===== src/rtl/snax_hwpe_periph_regfile.sv =====
// rtl/snax_hwpe_periph_regfile.sv - HWPE periph-bus register file with staging/shadow config and job-control FSM
module snax_hwpe_periph_regfile #(
  parameter int unsigned NumCfgRegs  = 8,
  parameter int unsigned IdWidth     = 5,
  parameter int unsigned JobCntWidth = 8
) (
  input  logic                     clk_i,
  input  logic                     rst_ni,
  input  logic                     periph_req_i,
  output logic                     periph_gnt_o,
  input  logic [31:0]              periph_add_i,
  input  logic                     periph_wen_i,
  input  logic [3:0]               periph_be_i,
  input  logic [31:0]              periph_data_i,
  input  logic [IdWidth-1:0]       periph_id_i,
  output logic                     periph_r_valid_o,
  output logic [31:0]              periph_r_data_o,
  output logic [IdWidth-1:0]       periph_r_id_o,
  output logic [NumCfgRegs*32-1:0] cfg_o,
  output logic                     start_o,
  output logic                     clear_o,
  input  logic                     done_i,
  output logic                     busy_o,
  output logic                     evt_o
);

  localparam int unsigned IdxTrigger = 0;
  localparam int unsigned IdxStatus  = 1;
  localparam int unsigned IdxClear   = 2;
  localparam int unsigned CfgBase    = 3;

  typedef enum logic [1:0] {
    Idle  = 2'd0,
    Start = 2'd1,
    Busy  = 2'd2
  } state_e;

  state_e                 state_q, state_d;
  logic [31:0]            stage_q [NumCfgRegs];
  logic [31:0]            stage_d [NumCfgRegs];
  logic [31:0]            cfg_q   [NumCfgRegs];
  logic                   pending_q, pending_d;
  logic [JobCntWidth-1:0] jobs_q, jobs_d;
  logic                   evt_q, evt_d;
  logic                   clear_q;
  logic                   load_cfg;
  logic                   r_valid_q;
  logic [31:0]            r_data_q;
  logic [IdWidth-1:0]     r_id_q;

  logic [31:0] idx;
  logic        wr_en, rd_en;
  logic        trig, clr;
  logic [31:0] status;
  logic [31:0] rdata;
  logic        unused_add;

  // Only the word index within a 256-byte window is decoded.
  assign idx        = {26'd0, periph_add_i[7:2]};
  assign unused_add = ^{periph_add_i[31:8], periph_add_i[1:0]};

  assign periph_gnt_o = periph_req_i;
  assign wr_en        = periph_req_i & ~periph_wen_i;
  assign rd_en        = periph_req_i & periph_wen_i;
  assign trig         = wr_en & (idx == IdxTrigger) & periph_be_i[0];
  assign clr          = wr_en & (idx == IdxClear) & periph_be_i[0];

  always_comb begin
    status                     = '0;
    status[0]                  = (state_q != Idle);
    status[1]                  = pending_q;
    status[8 +: JobCntWidth]   = jobs_q;
  end

  always_comb begin
    rdata = '0;
    if (idx == IdxStatus) begin
      rdata = status;
    end
    for (int unsigned k = 0; k < NumCfgRegs; k++) begin
      if (idx == CfgBase + k) begin
        rdata = stage_q[k];
      end
    end
  end

  always_comb begin
    for (int unsigned k = 0; k < NumCfgRegs; k++) begin
      stage_d[k] = stage_q[k];
      if (wr_en && (idx == CfgBase + k)) begin
        for (int unsigned b = 0; b < 4; b++) begin
          if (periph_be_i[b]) begin
            stage_d[k][8*b +: 8] = periph_data_i[8*b +: 8];
          end
        end
      end
      if (clr) begin
        stage_d[k] = '0;
      end
    end
  end

  // Shadow is loaded on entry to Start so cfg_o is already stable while start_o is high.
  always_comb begin
    state_d   = state_q;
    pending_d = pending_q;
    jobs_d    = jobs_q;
    evt_d     = 1'b0;
    load_cfg  = 1'b0;
    unique case (state_q)
      Idle: begin
        if (trig || pending_q) begin
          state_d  = Start;
          load_cfg = 1'b1;
        end
      end
      Start: begin
        state_d   = Busy;
        pending_d = trig;
      end
      Busy: begin
        if (trig) begin
          pending_d = 1'b1;
        end
        if (done_i) begin
          state_d = Idle;
          evt_d   = 1'b1;
          jobs_d  = jobs_q + JobCntWidth'(1);
        end
      end
      default: state_d = Idle;
    endcase
    if (clr) begin
      state_d   = Idle;
      pending_d = 1'b0;
      jobs_d    = '0;
      evt_d     = 1'b0;
      load_cfg  = 1'b0;
    end
  end

  always_ff @(posedge clk_i or negedge rst_ni) begin
    if (!rst_ni) begin
      state_q   <= Idle;
      pending_q <= 1'b0;
      jobs_q    <= '0;
      evt_q     <= 1'b0;
      clear_q   <= 1'b0;
      r_valid_q <= 1'b0;
      r_data_q  <= '0;
      r_id_q    <= '0;
      for (int unsigned k = 0; k < NumCfgRegs; k++) begin
        stage_q[k] <= '0;
        cfg_q[k]   <= '0;
      end
    end else begin
      state_q   <= state_d;
      pending_q <= pending_d;
      jobs_q    <= jobs_d;
      evt_q     <= evt_d;
      clear_q   <= clr;
      r_valid_q <= rd_en;
      if (rd_en) begin
        r_data_q <= rdata;
        r_id_q   <= periph_id_i;
      end
      for (int unsigned k = 0; k < NumCfgRegs; k++) begin
        stage_q[k] <= stage_d[k];
        if (clr) begin
          cfg_q[k] <= '0;
        end else if (load_cfg) begin
          cfg_q[k] <= stage_d[k];
        end
      end
    end
  end

  for (genvar g = 0; g < NumCfgRegs; g++) begin : gen_cfg_out
    assign cfg_o[32*g +: 32] = cfg_q[g];
  end

  assign periph_r_valid_o = r_valid_q;
  assign periph_r_data_o  = r_data_q;
  assign periph_r_id_o    = r_id_q;
  assign start_o          = (state_q == Start);
  assign busy_o           = (state_q != Idle);
  assign clear_o          = clear_q;
  assign evt_o            = evt_q;

endmodule


===== config.mk =====
export PLATFORM = asap7
export DESIGN_NAME = snax_hwpe_periph_regfile
export DESIGN_NICKNAME = d
export VERILOG_FILES = /design/src/rtl/snax_hwpe_periph_regfile.sv
export SDC_FILE = /design/constraint.sdc
export NUM_CORES = 1
export LEC_CHECK = 0
export ABC_AREA = 1
export BUFFER_PORTS_ARGS = -buffer_cell BUFx2_ASAP7_75t_R
export CORE_ASPECT_RATIO = 1.75
export CORE_MARGIN = 1
export CORE_UTILIZATION = 57
export CORNER = TC
export DETAILED_ROUTE_END_ITERATION = 7
export PLACE_DENSITY = 0.75
export SETUP_SLACK_MARGIN = 50.0
export SYNTH_ARGS = -nofsm -noshare
export SYNTH_HDL_FRONTEND = slang
export SYNTH_SLANG_ARGS = --single-unit

===== constraint.sdc =====
# times in ps, capacitances in fF
create_clock -name clk_i -period 720 [get_ports clk_i]
set_input_delay 36 -clock clk_i [delete_from_list [all_inputs] [get_ports clk_i]]
set_output_delay 36 -clock clk_i [all_outputs]
set_load 5 [all_outputs]

## Word-level counts from Yosys, hierarchy flattened

Index checks and enable logic that the tools add are counted.

| storage, ports and cells | value |
|---|---|
| register bits after elaboration | 563 |
| input bits | 78 |
| logic and storage cells | 155 |

| operators by class | value |
|---|---|
| add/sub/neg operators | 1 |
| equality and inequality tests | 15 |
| mux-type cells | 89 |
| bitwise operators | 7 |
| reduce and logical (&&, ||, !) cells | 19 |

Operator list:

| cell | number |
|---|---|
| 32-bit 2-to-1 mux | 40 |
| 8-bit 2-to-1 mux | 35 |
| 32-bit zero test | 1 |
| 6-bit by 3-bit equality test with 1-bit output (second input constant) | 4 |
| 6-bit by 4-bit equality test with 1-bit output (second input constant) | 3 |
| 16-bit 2-to-1 mux | 1 |
| 6-bit by 2-bit equality test with 1-bit output (second input constant) | 2 |
| 3-bit inequality test (second input constant) | 3 |
| 8-bit by 1-bit adder with 8-bit output (second input constant) | 1 |
| 1-bit logical AND | 8 |
| 1-bit 2-to-1 mux | 8 |
| 2-bit nonzero test | 4 |
| 1-bit AND | 6 |
| 6-bit by 1-bit equality test with 1-bit output (second input constant) | 1 |
| 2-bit 2-to-1 mux | 3 |
| 2-bit one-hot mux with 3 select lines | 1 |
| 2-bit AND reduction | 3 |
| 3-bit nonzero test | 1 |
| 2-bit by 1-bit equality test with 1-bit output (second input constant) | 1 |
| 2-bit equality test (second input constant) | 1 |
| 2-bit zero test | 1 |
| 1-bit one-hot mux with 2 select lines | 1 |
| 1-bit logical OR | 1 |
| 1-bit NOT | 1 |

## Longest topological paths before layout

Gate-level depths: netlist (run 1).

| logic depth | value |
|---|---|
| depth in word-level cells | 10 |
| gate-level depth with buffers | 12 |
| mapped depth without buffers | 9 |

## Worst setup path before layout (run 1)

Ideal clock, no wire load.

| path | value |
|---|---|
| kind | input port to flip-flop |
| start | input port periph_add_i[3] |
| end | register cfg_q, in the netlist cfg_o[29] |
| library setup time | 26.7 ps |
| arrival time | 278.3 ps |
| data required time | 693.3 ps |
| setup slack | 414.9 ps |
| stages | 12 |
| path buffers | 4 |
| cell sequence | INVx2 -> NOR2x2 -> NAND2x2 -> INVx2 -> AND2x2 -> BUFx6f -> AOI21x1 -> BUFx3 -> BUFx6f -> BUFx3 -> NAND2x1 -> OAI21x1 |

| on the way | value |
|---|---|
| cells in the longest elaborated chain, start to end | 8 |
| elaborated cells on any way between the ends | 17 |
| those cells by class | eq/ne (2); mux (7); bitwise (4); reduce/logical (4) |

Ends and longest elaborated chain:

| item | RTL line | RTL |
|---|---|---|
| start, declared | 11 | `input logic [31:0] periph_add_i,` |
| 32-bit zero test | 65 | `assign trig = wr_en & (idx == IdxTrigger) & periph_be_i[0];` |
| 1-bit AND (2 in series) | 65 |  |
| 1-bit logical OR | 112 | `if (trig \|\| pending_q) begin` |
| 1-bit 2-to-1 mux | 112 |  |
| 1-bit 2-to-1 mux | 110 | `unique case (state_q)` |
| 1-bit 2-to-1 mux | 133 | `if (clr) begin` |
| 2-bit nonzero test (no line) | - |  |
| end signal, assigned by index | 172 | `cfg_q[k] <= stage_d[k];` |
| end, declared | 41 | `logic [31:0] cfg_q [NumCfgRegs];` |

Several ways; a longest one is shown, not always the timed one. The select of a mux whose other input is x is not followed.
A chain may end at the register's enable or synchronous reset.

## Worst setup path after layout (run 1)

| path | value |
|---|---|
| start | input port periph_req_i |
| end | register cfg_q, in the netlist cfg_o[53] |

| on the way | value |
|---|---|
| cells in the longest elaborated chain, start to end | 8 |
| elaborated cells on any way between the ends | 15 |
| those cells by class | mux (7); bitwise (5); reduce/logical (3) |

Ends and longest elaborated chain:

| item | RTL line | RTL |
|---|---|---|
| start, declared | 9 | `input logic periph_req_i,` |
| 1-bit AND (*) | 63 | `assign wr_en = periph_req_i & ~periph_wen_i;` |
| 1-bit AND (2 in series) | 65 |  |
| 1-bit logical OR | 112 |  |
| 1-bit 2-to-1 mux | 112 |  |
| 1-bit 2-to-1 mux | 110 |  |
| 1-bit 2-to-1 mux | 133 |  |
| 2-bit nonzero test (no line) | - |  |

Every way passes the cells marked *; elsewhere a longest branch is shown, timed or not. The select of a mux whose other input is x is not followed.

==> impl_results.md, run 1 <==
* Psw at 1974 uW
* Ranking of synthesized cells by area: DFFASRHQNx1 44%, NAND2x1 10%, OAI21x1 6.5%
* Core box area at 844.7 sq um
* CP endpoint kind: flip-flop
* Clock share of power at 0.145
* Flop pwr share at 0.335
* Worst r2r src: state_q[0]
* Max VDD drop at 0.007605 V
* Class of the most critical hold timing path: in -> async
* Worst path top cell family by delay: simple AND/OR/NAND/NOR gates
* Initial DRC count at 812
* Die Y at 40.69 microns
* Share of cells above drive strength 1 at 0.2060
* Total iterations of the first detailed-routing run at 4
* Slew margin rel. at -0.3251
* Setup CP Type: in -> reg
* Clock-pin slew on the worst setup and hold paths at 19 ps
* Synthesis Warnings at 1
* Worst r2r path cells at 5
* Synthesized area at 487.6 sq um
* FP Rows at 142
* Netlist cell types at 31
* Port bufs at 350
* Pwr Density at 8029 nW/um^2
* P_int at 2432 uW
* Starting Density at 0.5772
* Routed via count at 35446
* Clock root buffer: BUFx8
* Fin nets at 4583
* CTS tree: built
* Non-filler instance count after layout at 4808
* Number of global-route vias before repair at 30233
* Minimum clock period after layout at 427.2 ps
* Average size of a mapped cell at 0.1329 sq um
* Maximum Capacitance Violations at 0
* Critical Path Max Stage Delay at 79 ps
* Crit path depth at 10
* Crit path cell chain: BUFx2, BUFx2, INVx2, NOR2x2, NAND2x1, OAI21x1, AND2x2, BUFx10, NAND2x1, NAND2x2
* FF+latch count, synth at 563
* HPWL after DPL at 10.03 mm
* R2R Path End: cfg_o[53]
* Placed Cells at 4697
* CP required at 797 ps
* # IOs at 377
* Clock latency on the worst-skew pair at 105 ps
* First-pass GRT wire length at 19.56 mm
* GPL Wtd Cong at 0.6533
* Leak at 0.3752 uW
* Post-Route Utilization at 0.6496
* CTS sink cnt at 563
* Largest net degree at the start of global routing at 124
* Final setup vio count at 0
* Skew final at 12.10 ps
* Grt ovf at 0
* Die Area at 980.9 sq um
* Final WL at 13.75 mm
* Cells after Synth at 3668
* Diode count at 0
* Failing checks: slew limit
* Crit start category: input pin
* Worst R2R Setup Slack at 347 ps
* Least-Margin Pin Slew at 424.0 ps
* Num CTS Buffers at 27
* Die width at 24.11 microns
* Area leader, netlist: DFFASRHQNx1
* DRC at 0
* Final Hold Vio Count at 0
* CP Buf/Inv Count at 4
* Routed length per instance at 2.860 microns
* Final ANT Viol Nets at 0
* Period utilization at 0.5933
* H-tree depth at 1
* CP arrival at 504 ps
* Max-slew violation count at 155
* RSZ-0062 raised after global routing: false
* Seq/Total Area, Yosys at 0.4377
* Critical-path top delay cell: AND2x2
* Area Overhead vs Synth at 12.55%
* Vias/cell at 7.372
* Combinational group share of total power at 0.520
* Outcome: finished, violations left
* Worst-path maximum fanout at 53
* Switching Fraction at 0.4480
* Max Buffers Root-to-Sink at 3
* Gr usage total at 0.1645
* Top-area cell type share of the netlist area at 0.4377
* Fmax at 2.341 GHz
* Setup TNS at 0 ps
-- layout by cell type, fill, tap and decap left out, types with 2 or more instances in the layout --
cell type / n
INVx4: 4
NOR2x2: 3
AO22x1: 2
AND3x1: 110
NOR2x1: 240
BUFx10: 12
INVx2: 4
AOI21x1: 151
INVx5: 4
AND2x2: 39
TIEHIx1: 563
BUFx2: 411
INVx1: 721
AO21x1: 199
AOI22x1: 3
NAND3x1: 39
OA21x2: 172
OAI22x1: 2
BUFx8: 9
AOI221x1: 12
BUFx6f: 11
AOI211x1: 9
OAI21x1: 271
BUFx3: 42
NOR3x1: 32
NAND2x1: 561
OR3x1: 113
NAND2x2: 192
BUFx16f: 24
DFFASRHQNx1: 563
-- logic make-up (layout without fill, tap and decap cells) --
family,Yosys count,after routing,share of synthesized area
and+or+nand+nor,1330,1330,0.2726
buffers and inverters,951,1245,0.1060
AOI/OAI and AO/OA,821,821,0.1830
DFF,563,563,0.4377
xor gates and xnor gates,2,2,0.0006579
other,1,563,0.00008971
-- power by group through the flow --
stage	clock (uW)	combinational, uW	sequential (uW)
2_1_floorplan	0	1890	1470
6_report	639	2290	1480
3_3_place_gp	0	2270	1490
3_5_place_dp	0	2280	1500
4_1_cts	640	2300	1480
5_1_grt	661	2390	1490
-- synthesized netlist by cell type, drive strengths merged --
cell type / instances
AOI22: 3
NOR3: 32
TIEHI: 1
AO22: 2
XOR2: 1
XNOR2: 1
OA21: 172
BUF: 225
DFFASRHQN: 563
AND3: 110
AOI211: 9
AOI21: 151
AND4: 1
AOI221: 12
AND2: 39
NAND2: 753
AO21: 199
NOR2: 243
INV: 726
NAND3: 39
OAI21: 271
OAI22: 2
OR3: 113
-- worst register-to-register path, stage delays in order (launching register included) --
cell	delay (ps)
DFFASRHQNx1	77
AND2x2	40
AND2x2	75
BUFx10	61
NAND2x1	83
NAND2x2	15
-- stage by stage --
| step | hold WS, ps | setup WS (ps) | power (uW) | cell area (sq um) |
|---|---|---|---|---|
| 6_report | 2.320 | 292.8 | 4406 | 548.8 |
| 5_1_grt | 3.806 | 306.3 | 4540 | 548.8 |
| 4_1_cts | 0.06002 | 340.0 | 4412 | 548.8 |
| 3_5_place_dp | 59.93 | 240.1 | 3780 | 532.6 |
| 3_3_place_gp | 61.55 | 235.7 | 3760 | 532.6 |
| 2_1_floorplan | 14.84 | 414.9 | 3365 | 512.1 |
-- flip-flops by register name, summed over array words and instances (netlist names) --
name and flops:
jobs_q 8, state_q 2, stage_q 256, pending_q 1, periph_r_id_o 5, evt_o 1, cfg_o 256, clear_o 1
periph_r_valid_o 1, periph_r_data_o 32
-- routing by layer --
layer | GRT usage | vias up | wire [microns]
M6 | 0 | 2 | 0
M5 | 0.05190 | 2 | 678
M3 | 0.3378 | 3119 | 6833
M2 | 0.3652 | 19685 | 4119
M7 | 0.002129 | - | 21
M4 | 0.05363 | 301 | 2097
M1 | - | 12337 | -
-- final cells by class --
type	count	area [sq um]
clock inverter	10	1.152
tap	284	8.281
fill	4683	295.9
clock buffer	38	10.35
sequential	563	213.4
timing repair buffer	471	36.61
tie	563	24.63
inverter	726	31.89
multi-input combinational	2153	222.4
-- worst max-delay path by stage --
stage | slack (ps) | end | startpoint
finish | 293 | cfg_o[53] | periph_req_i
global route | 306 | cfg_o[56] | periph_req_i
CTS | 340 | cfg_o[53] | periph_req_i
detailed placement | 240 | periph_r_data_o[9] | periph_add_i[3]
global placement | 236 | cfg_o[91] | periph_be_i[0]
floorplan | 415 | cfg_o[29] | periph_add_i[3]
-- what timing repair did --
action	4_1_cts	5_1_grt
hold buffers	63	0
hold endpoints to repair	147	0
setup buffers	0	0
endpoints found under the setup margin	0	0
Power figures use the tool's default switching activity.
==> run 2: changes to the inputs <==
==> constraint.sdc (replaced) <==
# times in ps, capacitances in fF
create_clock -name clk_i -period 440 [get_ports clk_i]
set_input_delay 22 -clock clk_i [delete_from_list [all_inputs] [get_ports clk_i]]
set_output_delay 22 -clock clk_i [all_outputs]
set_load 5 [all_outputs]
==> run 2 against run 1 <==
The flow now finishes without violations. Largest power group unchanged. First-iteration DRC count grew 21%. Setup slack worse by 170 ps. Critical path type is now reg -> reg. Global-route usage increased by 0.089 points. Design area grew 0.90%. Clock skew is 0.85 ps higher. Critical path depth is 4 lower. Power up 63%.
==> impl_results.md, run 2 (synthesis gave the netlist of run 1 again) <==
* Outcome: finished, final reports clean
* CTS sink cnt at 563 (unchanged)
* Final setup vio count at 0 (unchanged)
* Filler cells at 4738 (+1.2%)
* Worst-path maximum fanout at 28 (-47%)
* Minimum clock period after layout at 320.1 ps
* Area Overhead vs Synth at 13.56%
* Die Y at 40.69 microns (unchanged)
* Total power at 7200 uW (+63%)
* Initial DRC count at 979 (+21%)
* Fmax at 3.124 GHz
* Hold Crit Start: periph_data_i[2]
* Vias/cell at 7.352 (-0.27%)
* Setup TNS at 0 ps (unchanged)
* # IOs at 377 (unchanged)
* Number of global-route vias before repair at 30601 (+1.2%)
* Period utilization at 0.7274
* Max VDD drop at 0.009841 V (+29%)
* Clock root buffer: BUFx8
* Post-CTS Setup Repair Bufs at 0 (unchanged)
* HPWL after DPL at 10.30 mm (+2.7%)
* Clock latency on the worst-skew pair at 107 ps (about the same)
* Total iterations of the first detailed-routing run at 5 (+1)
* CP endpoint kind: flip-flop
* CTS tree: built
* CP arrival at 402 ps (-102 ps)
* Num CTS Buffers at 27 (unchanged)
* H-tree depth at 1 (unchanged)
* FP Rows at 142 (unchanged)
* Final ANT Viol Nets at 0 (unchanged)
* Worst r2r src: state_q[0]
* RSZ-0062 raised after global routing: false
* Leak at 0.3849 uW (+2.6%)
* Worst r2r path cells at 6 (+1)
* Final Hold Vio Count at 0 (unchanged)
* Diode count at 0 (unchanged)
* GPL Wtd Cong at 0.6530 (about the same)
* Grt ovf at 0 (unchanged)
* Die width at 24.11 microns (unchanged)
* Share of cells above drive strength 1 at 0.2159 (+0.009879)
* Pwr Density at 13000 nW/um^2 (+62%)
* Core box area at 844.7 sq um (unchanged)
* Crit start category: flip-flop
* Storage element area at 213.4 sq um (unchanged)
* Most frequent cells in the layout: 721 x INVx1, 563 x DFFASRHQNx1, 563 x TIEHIx1
* DRC at 0 (unchanged)
* Maximum Capacitance Violations at 0 (unchanged)
* Worst R2R Setup Slack at 120 ps (-227 ps)
* Routed wl M4 at 2.056 mm (-2.0%)
* Hold path endpoint: stage_q[66]
* Largest net degree at the start of global routing at 92 (-26%)
* Setup CP Type: reg -> reg
* Port bufs at 350 (unchanged)
* M3 WL post-DR at 7.046 mm (+3.1%)
* Skew final at 12.95 ps (+0.8469 ps)
* Max Buffers Root-to-Sink at 3 (unchanged)
* Hold path depth at 5
* Max-slew violation count at 0 (-100%)
* Die Area at 980.9 sq um (unchanged)
* Post-route cell area at 553.7 sq um (+0.90%)
* Wl on M2 at 4.100 mm (-0.46%)
* Placed Area at 536.7 sq um (+0.77%)
* Least-Margin Pin Slew at 237.7 ps (-186.3 ps)
* CP required at 522 ps (-275 ps)
* Slew margin rel. at 0.2572 (+0.5823)
* Routed length per instance at 2.844 microns (-0.56%)
* Starting Density at 0.5772 (unchanged)
* Multi-input gate area at 222.4 sq um (unchanged)
* Class of the most critical hold timing path: in -> reg
* Clock-pin slew on the worst setup and hold paths at 29 ps (+11 ps)
* Fin nets at 4641 (+1.3%)
* Routed via count at 35768 (+0.91%)
* First-pass GRT wire length at 19.64 mm (+0.37%)
* Final WL at 13.83 mm (+0.62%)
* Most common cell after layout, fill and taps aside: INVx1
* R2R Path End: cfg_o[187]
* Gr usage total at 0.1654 (+0.0008872)
[run 2: changes by cell type in the layout (fill, tap and decap cells not counted), moves of 2 or more]
cell | previous run | this run
BUFx2 | 411 | 435
BUFx8 | 9 | 6
BUFx3 | 42 | 59
INVx3 | 1 | 6
BUFx10 | 12 | 10
BUFx6f | 11 | 29
[run 2: repair_timing]
item                       CTS  global route
setup endpoints to repair    0             0
hold endpoints to repair   174             0
hold buffers                86             0
[run 2: critical path, cell delays in order (launching register included)]
cell and delay [ps]:
DFFASRHQNx1 78, AND2x2 40, AOI21x1 22, BUFx6f 34, BUFx6f 58, NAND2x2 21
NAND2x2 16
[run 2: worst max-delay path by stage]
stage	from	to
floorplan	periph_add_i[3]	cfg_o[29]
global placement	periph_add_i[4]	periph_r_data_o[8]
detailed placement	periph_add_i[4]	periph_r_data_o[20]
CTS	state_q[0]	cfg_o[103]
global route	state_q[0]	cfg_o[187]
finish	state_q[0]	cfg_o[187]
[run 2: per-layer routing]
metal,vias to the layer above,track usage,share of wire
M7,-,0,0
M6,0,0,0.00058
M5,8,0.04850,0.045
M4,310,0.04935,0.15
M3,3103,0.3502,0.51
M2,19895,0.3629,0.30
M1,12452,-,-
[run 2: power by group]
group / internal [uW] / switching, uW / total, uW / leakage [uW]
Clock: 471 / 536 / 1010 / 0.0162
Sequential: 2180 / 236 / 2420 / 0.104
Combinational: 1300 / 2470 / 3780 / 0.265
[run 2: cell type report]
cell class              count  share of cell area
clock buffers              34             0.01714
clock inverters            13            0.002080
inverters                 726             0.05759
multi-input cells        2153              0.4017
flip-flops and latches    563              0.3855
well taps                 284             0.01496
tie cells                 563             0.04448
repair buffers            529             0.07657
[run 2: per-stage QoR]
stage | hold WS (ps) | util | cells | worst slack, ps
global placement | 43.95 | 0.6353 | 4732 | 64.70
global route | 3.579 | 0.6555 | 4865 | 110.3
CTS | 0.7184 | 0.6555 | 4865 | 131.7
floorplan | 0.8373 | - | 4230 | 148.9
detailed placement | 43.47 | 0.6353 | 4732 | 60.32
finish | 9.691 | 0.6555 | 4865 | 119.9
==> run 3: changes to the inputs <==
==> constraint.sdc (replaced) <==
# times in ps, capacitances in fF
create_clock -name clk_i -period 300 [get_ports clk_i]
set_input_delay 15 -clock clk_i [delete_from_list [all_inputs] [get_ports clk_i]]
set_output_delay 15 -clock clk_i [all_outputs]
set_load 5 [all_outputs]
==> run 3 against run 2 <==
Clock power increased by 50%. Sequential share of layout area decreased by 2.1 points. Clock skew decreased by 0.076 ps. Final cell count increased by 4.6%. Critical endpoint is now cfg_o[217]. Largest cell class unchanged. Largest power group unchanged.
==> impl_results.md, run 3 (synthesis gave the netlist of run 1 again) <==
* Outcome: finished, final reports clean
* Final WL at 14.61 mm (+5.6%)
* Largest net degree at the start of global routing at 83 (-9.8%)
* Final ANT Viol Nets at 0 (unchanged)
* Area Overhead vs Synth at 20.22%
* Final setup vio count at 0 (unchanged)
* Die width at 24.11 microns (unchanged)
* Setup CP Type: reg -> reg
* Num CTS Buffers at 27 (unchanged)
* Routed length per instance at 2.872 microns (+1.0%)
* Wl on M2 at 4.110 mm (+0.24%)
* Flop pwr share at 0.317 (-0.019)
* Routed via count at 37300 (+4.3%)
* CP required at 381 ps (-141 ps)
* Clock latency on the worst-skew pair at 106 ps (about the same)
* Max-slew violation count at 0 (unchanged)
* Leak at 0.4580 uW (+19%)
* Minimum clock period after layout at 273.3 ps (-46.78 ps)
* Post-route cell area at 586.1 sq um (+5.9%)
* Max Buffers Root-to-Sink at 3 (unchanged)
* HPWL after DPL at 11.15 mm (+8.2%)
* Clock root buffer: BUFx8
* Routed wl M4 at 2.270 mm (+10%)
* Share of cells above drive strength 1 at 0.2583 (+0.04243)
* Port bufs at 350 (unchanged)
* Number of global-route vias before repair at 31911 (+4.3%)
* Period utilization at 0.9109 (+0.1835)
* CTS sink cnt at 563 (unchanged)
* Most common cell after layout, fill and taps aside: INVx1
* Total iterations of the first detailed-routing run at 6 (+1)
* Vias/cell at 7.331 (-0.29%)
* Core box area at 844.7 sq um (unchanged)
* Pwr Density at 19120 nW/um^2 (+47%)
* Initial DRC count at 754 (-23%)
* Slew margin rel. at 0.3296 (+0.07242)
* H-tree depth at 1 (unchanged)
* GPL Wtd Cong at 0.6926 (+6.1%)
* DRC at 0 (unchanged)
* Fmax at 3.659 GHz (+17%)
* Filler cells at 4537 (-4.2%)
* Fin nets at 4862 (+4.8%)
* Combinational group share of total power at 0.548 (+0.024)
* Switching Fraction at 0.4417 (-0.009347)
* # IOs at 377 (unchanged)
* Grt ovf at 0 (unchanged)
* Psw at 4951 uW (+52%)
* Worst-path maximum fanout at 22 (-21%)
* Die Y at 40.69 microns (unchanged)
* Maximum Capacitance Violations at 0 (unchanged)
* CP endpoint kind: flip-flop
* Total power at 11210 uW (+56%)
* M3 WL post-DR at 7.497 mm (+6.4%)
* Gr usage total at 0.1729 (+0.007528)
* CP arrival at 354 ps (-48 ps)
* Die Area at 980.9 sq um (unchanged)
* Max VDD drop at 0.01608 V (+63%)
* Placed Area at 556.7 sq um (+3.7%)
* Clock share of power at 0.135 (-0.005)
* RSZ-0062 raised after global routing: true
* Crit start category: flip-flop
* Skew final at 12.87 ps (-0.07610 ps)
* Starting Density at 0.5772 (unchanged)
* Setup TNS at 0 ps (unchanged)
* Class of the most critical hold timing path: in -> reg
* Clock-pin slew on the worst setup and hold paths at 24 ps (-6 ps)
* Diode count at 0 (unchanged)
* Least-Margin Pin Slew at 214.5 ps (-23.17 ps)
* P_int at 6257 uW (+58%)
* FP Rows at 142 (unchanged)
* Most frequent cells in the layout: 713 x INVx1, 563 x DFFASRHQNx1, 563 x TIEHIx1
* First-pass GRT wire length at 20.49 mm (+4.3%)
* CTS tree: built
* Final Hold Vio Count at 0 (unchanged)
## run 3: cell types whose count changed in the layout (fill, tap and decap cells not counted), moves of 3 or more
cell / delta
BUFx12f: +31
BUFx2: +24
BUFx24: +4
BUFx3: +84
BUFx4f: +8
BUFx6f: +68
BUFx8: +3
INVx1: -8
INVx2: +3
INVx4: +3
NAND2x1: -18
NAND2x2: +18
## run 3: what timing repair did
action / in CTS / in global routing
hold buffers: 109 / 1
setup endpoints to repair: 248 / 245
cloned: 2 / 16
setup buffers: 6 / 19
pin swaps: 3 / 9
endpoints found under the hold margin: 667 / 1
## run 3: stage by stage
stage          hold slack [ps]  cells  setup WS, ps  utilization
2_1_floorplan           -6.163   4230         34.60            -
3_5_place_dp             30.26   4886        -7.462       0.6590
4_1_cts                 0.9076   5052         37.42       0.6841
3_3_place_gp             30.08   4886        -4.704       0.6590
5_1_grt                  4.845   5088         27.18       0.6939
6_report                 6.795   5088         26.72       0.6939
## run 3: path summary, 6_finish.rpt
check | from | end | slack (ps) | cells after the start
max | state_q[1] | cfg_o[217] | 27 | 6
max in group asynchronous | rst_ni | cfg_o[45] | 76 | 7
min reg2reg | cfg_o[106] | cfg_o[106] | 70 | 3
min | periph_data_i[23] | stage_q[247] | 7 | 8
max reg2reg | state_q[1] | cfg_o[217] | 27 | 6
min in group asynchronous | rst_ni | cfg_o[6] | 20 | 6
## run 3: power groups by stage
stage               combinational (uW)  sequential, uW  clock (uW)
floorplan                         4600            3540           0
global placement                  5680            3590           0
detailed placement                5720            3600           0
CTS                               5840            3550        1510
global route                      6380            3580        1570
finish                            6140            3550        1520
## run 3: layout make-up
| cell class | count | area [sq um] | area share |
|---|---|---|---|
| clock buffers | 40 | 10.37 | 0.01769 |
| clock inverters | 9 | 0.7727 | 0.001318 |
| inverters | 726 | 32.18 | 0.05490 |
| multi-input cells | 2153 | 223.7 | 0.3816 |
| flip-flops and latches | 563 | 213.4 | 0.3641 |
| well taps | 284 | 8.281 | 0.01413 |
| tie cells | 563 | 24.63 | 0.04201 |
| repair buffers | 750 | 72.81 | 0.1242 |
## run 3: metal layers
metal / part of all wire / GRT usage
M2: 0.28 / 0.3778
M3: 0.51 / 0.3708
M4: 0.16 / 0.04569
M5: 0.049 / 0.05142
M6: 0.0013 / 0.0008244
M7: 0 / 0
## run 3: critical path, stage by stage, from the launching register on
cell and delay (ps):
DFFASRHQNx1 63, AND2x2 28, AOI21x1 18, BUFx10 34, BUFx12f 40, BUFx3 25, OAI21x1 12
